**config.mk**
```make
export PLATFORM = ihp-sg13g2
export DESIGN_NAME = crc8_frame_sequencer
export DESIGN_NICKNAME = d
export VERILOG_FILES = /design/src/rtl/crc8_frame_sequencer.sv
export SDC_FILE = /design/constraint.sdc
export NUM_CORES = 1
export LEC_CHECK = 0
export ABC_AREA = 1
export BUFFER_PORTS_ARGS = -buffer_cell sg13g2_buf_2
export CAP_MARGIN = 20
export CORE_UTILIZATION = 48
export DETAILED_ROUTE_END_ITERATION = 10
export MAX_ROUTING_LAYER = Metal4
export PLACE_DENSITY = 0.88
export SKIP_LAST_GASP = 1
export SLEW_MARGIN = 10
export SYNTH_ARGS = -nofsm -noshare
export SYNTH_HDL_FRONTEND = slang
export SYNTH_SLANG_ARGS = --single-unit
export TNS_END_PERCENT = 5
```
**constraint.sdc**
```tcl
create_clock -name clock -period 1 [get_ports clock]
set_input_delay 0.1 -clock clock [delete_from_list [all_inputs] [get_ports clock]]
set_output_delay 0.1 -clock clock [all_outputs]
set_load 0.01 [all_outputs]
```
**src/rtl/crc8_frame_sequencer.sv**
```systemverilog
// Frame sequencer around an external two-cycle CRC-8 engine: forwards input bytes,
// then appends the CRC (generate mode) or reports a zero-residue check (check mode).
module crc8_frame_sequencer #(
    parameter int LEN_WIDTH = 8,
    parameter int MAX_LEN   = 255
) (
    input  logic                 clock,
    input  logic                 reset,
    input  logic                 mode,
    input  logic [7:0]           in_data,
    input  logic                 in_valid,
    input  logic                 in_last,
    output logic                 in_ready,
    output logic [7:0]           out_data,
    output logic                 out_valid,
    output logic                 out_last,
    input  logic                 out_ready,
    output logic [7:0]           crc_data,
    output logic                 crc_calculate,
    output logic                 crc_clear,
    input  logic [7:0]           crc_value,
    output logic                 frame_done,
    output logic                 crc_ok,
    output logic                 len_err,
    output logic [LEN_WIDTH-1:0] frame_len
);

    typedef enum logic [2:0] {
        CLR      = 3'd0,
        CLR_WAIT = 3'd1,
        WAIT_IN  = 3'd2,
        CALC     = 3'd3,
        BUSY     = 3'd4,
        EMIT     = 3'd5,
        APPEND   = 3'd6,
        STATUS   = 3'd7
    } state_e;

    localparam logic [LEN_WIDTH-1:0] MAX_LEN_C = LEN_WIDTH'(MAX_LEN);
    localparam logic [LEN_WIDTH-1:0] ONE_C     = LEN_WIDTH'(1);
    localparam logic [LEN_WIDTH-1:0] ZERO_C    = {LEN_WIDTH{1'b0}};

    state_e               state_q, state_d;
    logic [7:0]           data_q, data_d;
    logic [LEN_WIDTH-1:0] cnt_q, cnt_d;
    logic                 mode_q, mode_d;
    logic                 last_q, last_d;
    logic                 len_err_next_q, len_err_next_d;
    logic                 crc_ok_q, crc_ok_d;
    logic                 len_err_q, len_err_d;
    logic [LEN_WIDTH-1:0] frame_len_q, frame_len_d;
    logic [LEN_WIDTH-1:0] cnt_inc_s;
    logic                 at_max_s;
    logic                 enter_status_s;

    // Next-state logic; frame results are captured on entry to STATUS so they
    // are already valid while frame_done is high.
    always_comb begin
        state_d        = state_q;
        data_d         = data_q;
        cnt_d          = cnt_q;
        mode_d         = mode_q;
        last_d         = last_q;
        len_err_next_d = len_err_next_q;
        enter_status_s = 1'b0;
        cnt_inc_s      = cnt_q + ONE_C;
        at_max_s       = (cnt_inc_s == MAX_LEN_C);

        case (state_q)
            CLR:      state_d = CLR_WAIT;
            CLR_WAIT: state_d = WAIT_IN;
            WAIT_IN: begin
                if (in_valid) begin
                    data_d         = in_data;
                    cnt_d          = cnt_inc_s;
                    last_d         = in_last | at_max_s;
                    len_err_next_d = ~in_last & at_max_s;
                    state_d        = CALC;
                    if (cnt_q == ZERO_C) begin
                        mode_d = mode;
                    end else begin
                        mode_d = mode_q;
                    end
                end else begin
                    state_d = WAIT_IN;
                end
            end
            CALC:     state_d = BUSY;
            BUSY:     state_d = EMIT;
            EMIT: begin
                if (out_ready) begin
                    if (!last_q) begin
                        state_d = WAIT_IN;
                    end else if (!mode_q) begin
                        state_d = APPEND;
                    end else begin
                        state_d        = STATUS;
                        enter_status_s = 1'b1;
                    end
                end else begin
                    state_d = EMIT;
                end
            end
            APPEND: begin
                if (out_ready) begin
                    state_d        = STATUS;
                    enter_status_s = 1'b1;
                end else begin
                    state_d = APPEND;
                end
            end
            STATUS: begin
                cnt_d   = ZERO_C;
                state_d = CLR;
            end
            default:  state_d = CLR;
        endcase

        if (enter_status_s) begin
            crc_ok_d    = mode_q ? (crc_value == 8'h00) : 1'b1;
            len_err_d   = len_err_next_q;
            frame_len_d = cnt_q;
        end else begin
            crc_ok_d    = crc_ok_q;
            len_err_d   = len_err_q;
            frame_len_d = frame_len_q;
        end
    end

    // State and datapath registers with synchronous active-low reset.
    always_ff @(posedge clock) begin
        if (!reset) begin
            state_q        <= CLR;
            data_q         <= 8'h00;
            cnt_q          <= ZERO_C;
            mode_q         <= 1'b0;
            last_q         <= 1'b0;
            len_err_next_q <= 1'b0;
            crc_ok_q       <= 1'b0;
            len_err_q      <= 1'b0;
            frame_len_q    <= ZERO_C;
        end else begin
            state_q        <= state_d;
            data_q         <= data_d;
            cnt_q          <= cnt_d;
            mode_q         <= mode_d;
            last_q         <= last_d;
            len_err_next_q <= len_err_next_d;
            crc_ok_q       <= crc_ok_d;
            len_err_q      <= len_err_d;
            frame_len_q    <= frame_len_d;
        end
    end

    // Output decode from the registered state.
    always_comb begin
        in_ready      = 1'b0;
        out_valid     = 1'b0;
        out_last      = 1'b0;
        out_data      = 8'h00;
        crc_calculate = 1'b0;
        crc_clear     = 1'b0;
        frame_done    = 1'b0;
        case (state_q)
            CLR:     crc_clear = 1'b1;
            WAIT_IN: in_ready = 1'b1;
            CALC:    crc_calculate = 1'b1;
            EMIT: begin
                out_valid = 1'b1;
                out_data  = data_q;
                out_last  = last_q & mode_q;
            end
            APPEND: begin
                out_valid = 1'b1;
                out_data  = crc_value;
                out_last  = 1'b1;
            end
            STATUS:  frame_done = 1'b1;
            default: in_ready = 1'b0;
        endcase
    end

    assign crc_data  = data_q;
    assign crc_ok    = crc_ok_q;
    assign len_err   = len_err_q;
    assign frame_len = frame_len_q;

endmodule

```
==> summary.md, run 1 <==
| Metric | Value |
|---|---|
| Hold/Removal Path Class | in -> reg |
| Count leader, synth | dfrbpq_1 |
| Top cell type's share of synthesized area | roughly half |
| Tapcell Cnt | 0 |
| First-pass GRT wire length | 10600 um |
| Clk slew on worst S/H paths | 0.04 ns |
| Failing checks | negative setup slack |
| Chip Width | 116 um |
| Clock root buffer | buf_4 |
| NumNets Final | 363 |
| # setup viols final | 22 |
| Starting density of the core | about 50% |
| Least-Margin Pin Slew | 0.197 ns |
| Flip-flop and latch count after synthesis | 32 |
| RSZ-0062 raised after global routing | true |
| Register area share after synthesis | 49.7% |
| Max frequency | a little over 900 MHz |
| Placed cell count | ~320 |
| Final Critical Period | ~1.1 ns |
| Detailed Place HPWL | 5390 um |
| Synth area leaders | dfrbpq_1 (50%), nor2_1 (7.1%), nand2_1 (6.4%) |
| # IOs | 54 |
| DR iter-0 viols | between 100 and 150 |
| CTS Sinks | 32 |
| Critical Path Start Type | register |
| Predominant post-synthesis flop cell | dfrbpq_1 |
| Max-fanout violation count | 0 |
| Metal3 routed WL | 2480 um |
| MaxCap Viol Count | 0 |
| Cell family with most CP delay | simple AND/OR/NAND/NOR gates |
| Hold_buf cts | 0 |
| Fin cells | 346 |
| Worst Skew | about 0.0053 ns |
| Pleak | 152 nW |
| Hold Vio Cnt, Final | 0 |
| Synthesized area | about 0.0032 mm^2 |
| Hold depth | 3 |
| Number of global-route vias before repair | ~1700 |
| Total Power | 2.64 mW |
| TritonRoute pass-1 iters | 4 |
| CP peak stage delay | 0.20 ns |
| Critical-path top delay cell | dfrbpq_1 |
| # fillers | 323 |
| CTS tree | done |
| CORE AREA | around 0.0064 mm^2 |
| Num CTS Buffers | 9 |
| Crit path buffers/inverters | 1 |
| Via total after detailed routing | approximately 1800 |
| Distinct cells, synth | 23 |
| Largest net degree at the start of global routing | 9 |
| Maximum VDD drop | 3660 uV |
| Setup Crit Path Kind | reg -> reg |
| Die height | 116 um |
| Critical path depth | 7 |
| Overall Global Routing Usage | roughly 10% |
| Area of the die | 0.0135 mm^2 |
| DRT Wirelength | 6960 um |
| Worst-path maximum fanout | 4 |
| H-tree Lvls | 3 |
| Crit. End Element | register |
| Post-DP Area | 0.00402 mm^2 |
| Cell type with the highest aggregate area in the netlist | dfrbpq_1 |
| Ys Warns | 1 |
| Crit path DAT | 1.17 ns |
| Synth cell count leaders | dfrbpq_1 (32), nor2_1 (31), inv_1 (29) |
| Metal2 wire length | 4120 um |
| Crit share post-route | 108% |
| DRC viols | 0 |
| CP cell instances | nand2_2 -> nor2_1 -> buf_1 -> xnor2_1 -> nor2b_1 -> nand3_1 -> a21oi_1 |
| WP data required | between 1 and 1.5 ns |
| Ant diodes | 0 |
| IO Port Bufs | 53 |
| Clock latency on the worst-skew pair | ~0.22 ns |
| Avg Cell Area, Syn | 14.4 um^2 |
| Post-Place Worst Slack | -0.00985 ns |
| Design area | 0.00435 mm^2 |
| DR WL/cell | 20.1 um |
| Status | finished with violations |
| Syn Inst Count | 219 |
| Final WS setup | -0.0785 ns |
| FP Rows | 21 |
| Share of layout cells above drive strength 1 | 31.5% |
| Antenna violations before repair | 0 |
| Reg2Reg Depth | 7 |
| Post-route ant nets | 0 |
| Post-synthesis to final-layout area growth | 37.8% |
| Metal4 WL | 362 um |
| Remaining Overflow, GRT | 0 |
| Relative slew slack | roughly 92% |
| Via density per instance | 5.15 |
| PwrDens | 607 mW/mm^2 |
| Worst-case clock buffer depth | 2 |
| Gpl congestion | roughly 0.67 |
| Fin util | 67.9% |
| Max Transition Viols Final | 0 |
| Top sig layer | Metal4 |
==> metal layers <==
layer,global-route usage [%],vias up
Metal3,9.02,64
Metal1,-,945
Metal5,-,-
Metal4,0.562,0
Metal2,20.9,772
==> registers in the layout (all words and copies together), names as in the netlist <==
| name | count |
|---|---|
| cnt_q | 8 |
| crc_data | 8 |
| frame_len | 8 |
| state_q | 3 |
| crc_ok | 1 |
| last_q | 1 |
| len_err | 1 |
| len_err_next_q | 1 |
| mode_q | 1 |
==> report_power, final <==
group	internal [mW]	switching, mW
Clock	0.407	0.319
Combinational	0.0602	0.0884
Sequential	1.75	0.0107
Total	2.22	0.418
==> cells by family after synthesis <==
family	share of synthesized area [%]
AO/OA/AOI/OAI	12.0
XOR/XNOR	0.460
buffers and inverters	8.16
flip-flops	49.7
other	0.230
AND/OR/NAND/NOR	29.5
==> metrics by stage <==
| stage | hold WS (ns) | TNS, ns |
|---|---|---|
| floorplan | 0.200 | -0.296 |
| global placement | 0.266 | 0 |
| detailed placement | 0.275 | -0.0279 |
| CTS | 0.0326 | -0.684 |
| global route | 0.0309 | -3.36 |
| finish | 0.0397 | -0.781 |
==> repair_timing <==
action	4_1_cts	5_1_grt
pin swaps	3	4
setup endpoints to repair	14	42
endpoints found under the hold margin	0	0
setup buffers	5	2
cloned	0	0
gates resized for setup	13	11
==> area by class of cell <==
cell class	instances	area (um^2)	share of cell area, %
Multi-Input combinational cell	148	1360	31.2
Inverter	33	210	4.84
Timing Repair Buffer	85	797	18.3
Tie cell	32	232	5.34
Clock buffer	16	181	4.17
Sequential cell	32	1570	36.1
==> final timing paths <==
path                        startpoint                           to  slack, ns
max reg2reg      cnt_q[0]$_SDFFE_PN0P_  len_err_next_q$_SDFFE_PN0P_      -0.08
min                               mode          mode_q$_SDFFE_PN0P_       0.04
min reg2reg  frame_len[7]$_SDFFE_PN0P_    frame_len[7]$_SDFFE_PN0P_       0.31
max              cnt_q[0]$_SDFFE_PN0P_  len_err_next_q$_SDFFE_PN0P_      -0.08
==> cell usage in the layout, fill, tap and decap left out <==
cell / instances
inv_2: 1
nor2b_2: 1
o21ai_1: 21
dfrbpq_2: 2
nor3_2: 6
xnor2_1: 1
nor2b_1: 2
buf_1: 28
inv_4: 3
buf_4: 10
nor2_2: 13
buf_8: 4
nand4_1: 3
nand2b_1: 1
a221oi_1: 1
inv_1: 28
nor4_1: 1
tiehi: 32
nand2_1: 26
nor3_1: 13
a21oi_1: 17
inv_8: 1
dfrbpq_1: 30
a21oi_2: 2
nand2_2: 7
buf_2: 59
nand3_1: 5
nor2_1: 28
==> tightest hold or removal path, stage by stage <==
cell and delay (ns):
buf_2 0.06, inv_1 0.03, a21oi_1 0.05
(Power assumes the default switching activity.)
==> run 2, diff against run 1 <==
--- a/config.mk
+++ b/config.mk
@@ -9,9 +9,11 @@
 export BUFFER_PORTS_ARGS = -buffer_cell sg13g2_buf_2
 export CAP_MARGIN = 20
 export CORE_UTILIZATION = 48
+export CTS_CLUSTER_SIZE = 7
 export DETAILED_ROUTE_END_ITERATION = 10
 export MAX_ROUTING_LAYER = Metal4
 export PLACE_DENSITY = 0.88
+export RECOVER_POWER = 50
 export SKIP_LAST_GASP = 1
 export SLEW_MARGIN = 10
 export SYNTH_ARGS = -nofsm -noshare
==> run 2 against run 1 <==
The flow still finishes with violations (negative setup slack). Die area is the same. Highest routed layer unchanged. Sequential share of layout area is 0.17 points higher. Largest cell class unchanged. Cell count stayed put. Flip-flop and latch count is the same.
==> summary.md, run 2 (same netlist as run 1, synthesis figures left out) <==
| Metric | Value |
|---|---|
| R2R setup slack | -0.07 ns (was -0.08 ns) |
| Chip Width | 116 um (unchanged) |
| Remaining Overflow, GRT | 0 (unchanged) |
| Top sig layer | Metal4 (unchanged) |
| HP Start | mode (unchanged) |
| Fin cells | 346 (unchanged) |
| # fillers | 331 (was 323) |
| Hold endpoint | mode_q$_SDFFE_PN0P_ (unchanged) |
| Die height | 116 um (unchanged) |
| Post-DP Area | 0.00402 mm^2 (unchanged) |
| Placed cell count | 324 (unchanged) |
| R2R Path Start | cnt_q[0]$_SDFFE_PN0P_ (unchanged) |
| Max Transition Viols Final | 0 (unchanged) |
| WP data required | 1.09 ns (about the same) |
| NumNets Final | 363 (unchanged) |
| Detailed Place HPWL | 5390 um (unchanged) |
| Worst-case clock buffer depth | 2 (unchanged) |
| Metal4 WL | 383 um (was 362 um) |
| Clock root buffer | buf_4 (unchanged) |
| CTS tree | done (unchanged) |
| Num CTS Buffers | 9 (unchanged) |
| MaxCap Viol Count | 0 (unchanged) |
| Crit. End Element | register (unchanged) |
| IO Port Bufs | 53 (unchanged) |
| DR iter-0 viols | 93 (was 123) |
| Hold_buf cts | 0 (unchanged) |
| Setup Crit Path Kind | reg -> reg (unchanged) |
| Crit path DAT | 1.16 ns (was 1.17 ns) |
| DRC viols | 0 (unchanged) |
| DRT Wirelength | 6950 um (was 6960 um) |
| CORE AREA | 0.00640 mm^2 (unchanged) |
| Most common cell after layout, fill and taps aside | buf_2 (unchanged) |
| CTS Sinks | 32 (unchanged) |
| Clk slew on worst S/H paths | 0.04 ns (about the same) |
| Overall Global Routing Usage | 10.0% (unchanged) |
| Reg2Reg Depth | 7 (unchanged) |
| Ant diodes | 0 (unchanged) |
| Antenna violations before repair | 0 (unchanged) |
| Hold depth | 3 (unchanged) |
| Tapcell Cnt | 0 (unchanged) |
| Post-route ant nets | 0 (unchanged) |
| # setup viols final | 26 (was 22) |
| Number of global-route vias before repair | 1713 (unchanged) |
| RSZ-0062 raised after global routing | true (unchanged) |
| Share of layout cells above drive strength 1 | 28.3% (was 31.5%) |
| Largest net degree at the start of global routing | 9 (unchanged) |
| Gpl congestion | 0.667 (unchanged) |
| Post-synthesis to final-layout area growth | 37.1% (was 37.8%) |
| Starting density of the core | 49.3% (unchanged) |
| Via total after detailed routing | 1783 (was 1781) |
| Final WS setup | -0.0718 ns (was -0.0785 ns) |
| Via density per instance | 5.15 (about the same) |
| Metal3 routed WL | 2450 um (was 2480 um) |
| R2r endpoint | len_err_next_q$_SDFFE_PN0P_ (unchanged) |
| Worst Skew | 0.00536 ns (was 0.00526 ns) |
| Least-Margin Pin Slew | 0.196 ns (was 0.197 ns) |
| Pleak | 151 nW (was 152 nW) |
| Worst-path maximum fanout | 4 (unchanged) |
| # IOs | 54 (unchanged) |
| Clock latency on the worst-skew pair | 0.22 ns (about the same) |
| Crit share post-route | 107% (was 108%) |
| Metal2 wire length | 4110 um (was 4120 um) |
| Relative slew slack | 92.2% (was 92.1%) |
| Final Critical Period | 1.07 ns (was 1.08 ns) |
| First-pass GRT wire length | 10600 um (unchanged) |
| Status | finished with violations (unchanged) |
| Max frequency | 933 MHz (was 927 MHz) |
| Critical Path Start Type | register (unchanged) |
| Design area | 0.00433 mm^2 (was 0.00435 mm^2) |
| DR WL/cell | 20.1 um (about the same) |
| Hold_ws | 0.0401 ns (was 0.0397 ns) |
| FP Rows | 21 (unchanged) |
| Most frequent cells in the layout | buf_2 (48), buf_1 (39), tiehi (32) (was buf_2 (59), tiehi (32), dfrbpq_1 (30)) |
| Max-fanout violation count | 0 (unchanged) |
| Maximum VDD drop | 3670 uV (was 3660 uV) |
| Hold Vio Cnt, Final | 0 (unchanged) |
| PwrDens | 609 mW/mm^2 (was 607 mW/mm^2) |
| Area of the die | 0.0135 mm^2 (unchanged) |
| Hold/Removal Path Class | in -> reg (unchanged) |
| TritonRoute pass-1 iters | 4 (unchanged) |
| H-tree Lvls | 3 (unchanged) |
| Failing checks | negative setup slack (unchanged) |
==> run 2: cell count changes in the layout (fill, tap and decap cells not counted) <==
cell,delta
buf_1,+11
buf_2,-11
==> run 2: final cells by class <==
type / instances / area [um^2] / share of cell area, %
clock buffer: 16 / 181 / 4.19
inverter: 33 / 210 / 4.86
multi-input combinational: 148 / 1360 / 31.3
sequential: 32 / 1570 / 36.3
tie: 32 / 232 / 5.36
timing repair buffer: 85 / 777 / 17.9
==> run 2: worst max path at each step <==
stage                                     start                     endpoint  slack, ns  depth (start not counted)
after global routing      state_q[2]$_SDFF_PN0_                  out_data[0]      -0.15                          7
after CTS                 state_q[0]$_SDFF_PN0_                  out_data[0]      -0.06                          6
final                     cnt_q[0]$_SDFFE_PN0P_  len_err_next_q$_SDFFE_PN0P_      -0.07                          7
after detailed placement  state_q[0]$_SDFF_PN0_     crc_data[1]$_SDFFE_PN0P_      -0.01                          8
after global placement    state_q[2]$_SDFF_PN0_    frame_len[0]$_SDFFE_PN0P_       0.03                          9
after floorplan           state_q[2]$_SDFF_PN0_    frame_len[5]$_SDFFE_PN0P_      -0.03                          8
==> run 2: power by group <==
| group | internal [mW] | switching [mW] | total [mW] |
|---|---|---|---|
| Clock | 0.407 | 0.318 | 0.725 |
| Combinational | 0.0599 | 0.0884 | 0.148 |
| Sequential | 1.75 | 0.0109 | 1.76 |
| Total | 2.22 | 0.417 | 2.64 |
==> run 2: metal layers <==
metal   global-route usage [%]  vias to the layer above
Metal5                       -                        -
Metal4                   0.562                        0
Metal3                    9.02                       75
Metal2                    20.9                      764
Metal1                       -                      944
==> run 2: stage by stage <==
| stage | setup slack, ns | power [mW] | TNS, ns | util (%) |
|---|---|---|---|---|
| after floorplan | -0.0346 | 1.85 | -0.296 | - |
| after global placement | 0.0261 | 1.91 | 0 | 62.8 |
| after detailed placement | -0.00985 | 1.91 | -0.0279 | 62.8 |
| after CTS | -0.0577 | 2.64 | -0.684 | 67.0 |
| after global routing | -0.146 | 2.72 | -3.35 | 67.6 |
| final | -0.0718 | 2.64 | -0.810 | 67.6 |
==> run 2: what timing repair did <==
item	4_1_cts	5_1_grt
cloned	0	0
setup buffers	5	2
pin swaps	3	4
endpoints found under the setup margin	14	42
gates resized for setup	13	11
==> run 2: worst max-delay path, cell delays in order (launching register included) <==
cell and delay (ns):
dfrbpq_1 0.20, nand2_2 0.08, nor2_1 0.12, buf_1 0.13, xnor2_1 0.10, nor2b_1 0.13, nand3_1 0.11, a21oi_1 0.08
==> run 3, diff against run 2 <==
--- a/config.mk
+++ b/config.mk
@@ -6,13 +6,14 @@
 export NUM_CORES = 1
 export LEC_CHECK = 0
 export ABC_AREA = 1
-export BUFFER_PORTS_ARGS = -buffer_cell sg13g2_buf_2
 export CAP_MARGIN = 20
-export CORE_UTILIZATION = 48
+export CORE_UTILIZATION = 50
 export CTS_CLUSTER_SIZE = 7
 export DETAILED_ROUTE_END_ITERATION = 10
+export DONT_BUFFER_PORTS = 1
+export GPL_ROUTABILITY_DRIVEN = 0
 export MAX_ROUTING_LAYER = Metal4
-export PLACE_DENSITY = 0.88
+export PLACE_DENSITY = 0.8
 export RECOVER_POWER = 50
 export SKIP_LAST_GASP = 1
 export SLEW_MARGIN = 10
==> run 3 against run 2 <==
The flow finishes with violations (max-fanout violations, negative setup slack). Total power is 1.8% lower. Critical endpoint is now out_data[1]. Highest routed layer unchanged. Non-clock buffer count is 46 lower. Via count is 12% lower. Design area is 9.0% lower. Sequential share of layout area is 3.6 points higher.
==> summary.md, run 3 (same netlist as run 1, synthesis figures left out) <==
| Metric | Value |
|---|---|
| Clock latency on the worst-skew pair | 0.21 ns (was 0.22 ns) |
| Least-Margin Pin Slew | 0.255 ns (was 0.196 ns) |
| Sequential power share | 68.2% (was 66.9%) |
| Final Critical Period | 1.06 ns (was 1.07 ns) |
| Antenna violations before repair | 0 (unchanged) |
| First-pass GRT wire length | 9960 um (was 10600 um) |
| Max frequency | 946 MHz (was 933 MHz) |
| Post-synthesis to final-layout area growth | 24.8% (was 37.1%) |
| Sw frac | 15.2% (was 15.8%) |
| Pint | 2.20 mW (was 2.22 mW) |
| Logic gate share of total power | 4.1% (was 5.6%) |
| NumNets Final | 317 (was 363) |
| Tapcell Cnt | 0 (unchanged) |
| Remaining Overflow, GRT | 0 (unchanged) |
| Chip Width | 114 um (was 116 um) |
| Max-fanout violation count | 1 (was 0) |
| Relative slew slack | 89.8% (was 92.2%) |
| Worst-case clock buffer depth | 2 (unchanged) |
| Crit. End Element | output pin (was register) |
| Pleak | 148 nW (was 151 nW) |
| Max Transition Viols Final | 0 (unchanged) |
| RSZ-0062 raised after global routing | true (unchanged) |
| # fillers | 304 (was 331) |
| Detailed Place HPWL | 4920 um (was 5390 um) |
| CP endpoint | out_data[1] (was len_err_next_q$_SDFFE_PN0P_) |
| Clock root buffer | buf_4 (unchanged) |
| Critical Path Start Type | register (unchanged) |
| PwrDens | 658 mW/mm^2 (was 609 mW/mm^2) |
| Most frequent cells in the layout | tiehi (32), buf_1 (31), inv_1 (29), dfrbpq_1 (29), nor2_1 (28) (was buf_2 (48), buf_1 (39), tiehi (32)) |
| Crit share post-route | 106% (was 107%) |
| Share of layout cells above drive strength 1 | 18.7% (was 28.3%) |
| Sw power | 0.393 mW (was 0.417 mW) |
| Setup Crit Path Kind | reg -> out (was reg -> reg) |
| MaxCap Viol Count | 0 (unchanged) |
| Maximum VDD drop | 7340 uV (was 3670 uV) |
| R2r endpoint | frame_len[4]$_SDFFE_PN0P_ (was len_err_next_q$_SDFFE_PN0P_) |
| Worst Skew | 0.00303 ns (was 0.00536 ns) |
| Fin util | 65.8% (was 67.6%) |
| CORE AREA | 0.00599 mm^2 (was 0.00640 mm^2) |
| R2R Path Start | state_q[0]$_SDFF_PN0_ (was cnt_q[0]$_SDFFE_PN0P_) |
| FP Rows | 20 (was 21) |
| # setup viols final | 9 (was 26) |
| Hold Vio Cnt, Final | 0 (unchanged) |
| R2R setup slack | 0 ns (was -0.07 ns) |
| # IOs | 54 (unchanged) |
| Worst-path maximum fanout | 8 (was 4) |
| Starting density of the core | 52.7% (was 49.3%) |
| Via density per instance | 5.21 (was 5.15) |
| Hold/Removal Path Class | in -> reg (unchanged) |
| Overall Global Routing Usage | 9.60% (was 10.0%) |
| Ant diodes | 0 (unchanged) |
| Post-route ant nets | 0 (unchanged) |
| TritonRoute pass-1 iters | 4 (unchanged) |
| DRC viols | 0 (unchanged) |
| CTS tree | done (unchanged) |
| Number of global-route vias before repair | 1660 (was 1713) |
| Final WS setup | -0.0566 ns (was -0.0718 ns) |
| DR iter-0 viols | 42 (was 93) |
| Clock power frac | 27.8% (was 27.5%) |
| IO Port Bufs | 0 (was 53) |
| Failing checks | max-fanout violations, negative setup slack (was negative setup slack) |
| Num CTS Buffers | 9 (unchanged) |
| Area of the die | 0.0131 mm^2 (was 0.0135 mm^2) |
| Die height | 114 um (was 116 um) |
| H-tree Lvls | 3 (unchanged) |
| Largest net degree at the start of global routing | 14 (was 9) |
| CTS Sinks | 32 (unchanged) |
| Clk slew on worst S/H paths | 0.04 ns (about the same) |
| WP data required | 0.90 ns (was 1.09 ns) |
| Crit path DAT | 0.96 ns (was 1.16 ns) |
| DR WL/cell | 20.8 um (was 20.1 um) |
| TNS Setup | -0.224 ns (was -0.810 ns) |
| Setup crit start | state_q[0]$_SDFF_PN0_ (was cnt_q[0]$_SDFFE_PN0P_) |
| Most common cell after layout, fill and taps aside | tiehi (was buf_2) |
| Via total after detailed routing | 1562 (was 1783) |
| DRT Wirelength | 6250 um (was 6950 um) |
| Status | finished with violations (unchanged) |
| Reg2Reg Depth | 9 (was 7) |
-- run 3: per-stage QoR --
stage               instance area (um^2)  setup slack (ns)  cells  hold slack [ns]  power [mW]
CTS                                 3840           -0.0592    296          -0.0277        2.59
finish                              3940           -0.0566    300           0.0322        2.59
global placement                    3580           -0.0104    275            0.195        1.87
global route                        3940            -0.128    300           0.0221        2.69
floorplan                           3380           -0.0346    250            0.200        1.85
detailed placement                  3580           -0.0565    275            0.199        1.87
-- run 3: critical path, cell delays in order, from the launching register on --
cell and delay [ns]:
dfrbpq_2 0.20, buf_2 0.08, nor2_2 0.06, nand2_2 0.05
buf_2 0.09, buf_8 0.08, o21ai_1 0.18
-- run 3: power by group through the flow --
stage          registers [mW]  logic (mW)  clock network, mW
2_1_floorplan            1.78      0.0643                  0
3_3_place_gp             1.78      0.0821                  0
3_5_place_dp             1.78      0.0845                  0
4_1_cts                  1.76      0.0886              0.736
5_1_grt                  1.76       0.120              0.802
6_report                 1.77       0.106              0.719
-- run 3: repair_timing --
item | 4_1_cts | 5_1_grt
setup endpoints to repair | 22 | 41
setup buffers | 5 | 2
resized for setup | 11 | 10
gates cloned | 0 | 0
endpoints found under the hold margin | 11 | 12
pin swaps | 3 | 3
-- run 3: layout make-up --
type | count | area (um^2) | share of cell area (%)
flip-flops and latches | 32 | 1570 | 39.9
multi-input cells | 148 | 1350 | 34.2
clock buffers | 16 | 181 | 4.61
repair buffers | 39 | 397 | 10.1
tie cells | 32 | 232 | 5.90
inverters | 33 | 209 | 5.30
-- run 3: worst min-delay path by stage --
| stage | startpoint | to | slack, ns | cells after the start |
|---|---|---|---|---|
| 2_1_floorplan | mode | mode_q$_SDFFE_PN0P_ | 0.20 | 2 |
| 3_3_place_gp | reset | crc_data[7]$_SDFFE_PN0P_ | 0.19 | 2 |
| 3_5_place_dp | reset | crc_data[2]$_SDFFE_PN0P_ | 0.20 | 2 |
| 4_1_cts | reset | crc_data[2]$_SDFFE_PN0P_ | -0.03 | 2 |
| 5_1_grt | in_data[6] | crc_data[6]$_SDFFE_PN0P_ | 0.02 | 2 |
| 6_report | in_data[0] | crc_data[0]$_SDFFE_PN0P_ | 0.03 | 2 |
-- run 3: per-layer routing --
layer   global-route usage [%]  part of all wire [%]  up-vias  wire length, um
Metal2                    18.3                    57      690             3590
Metal3                    10.3                    41       18             2570
Metal4                       0                   1.5        0               92
Metal5                       -                     0        -                0
Metal1                       -                     -      854                -
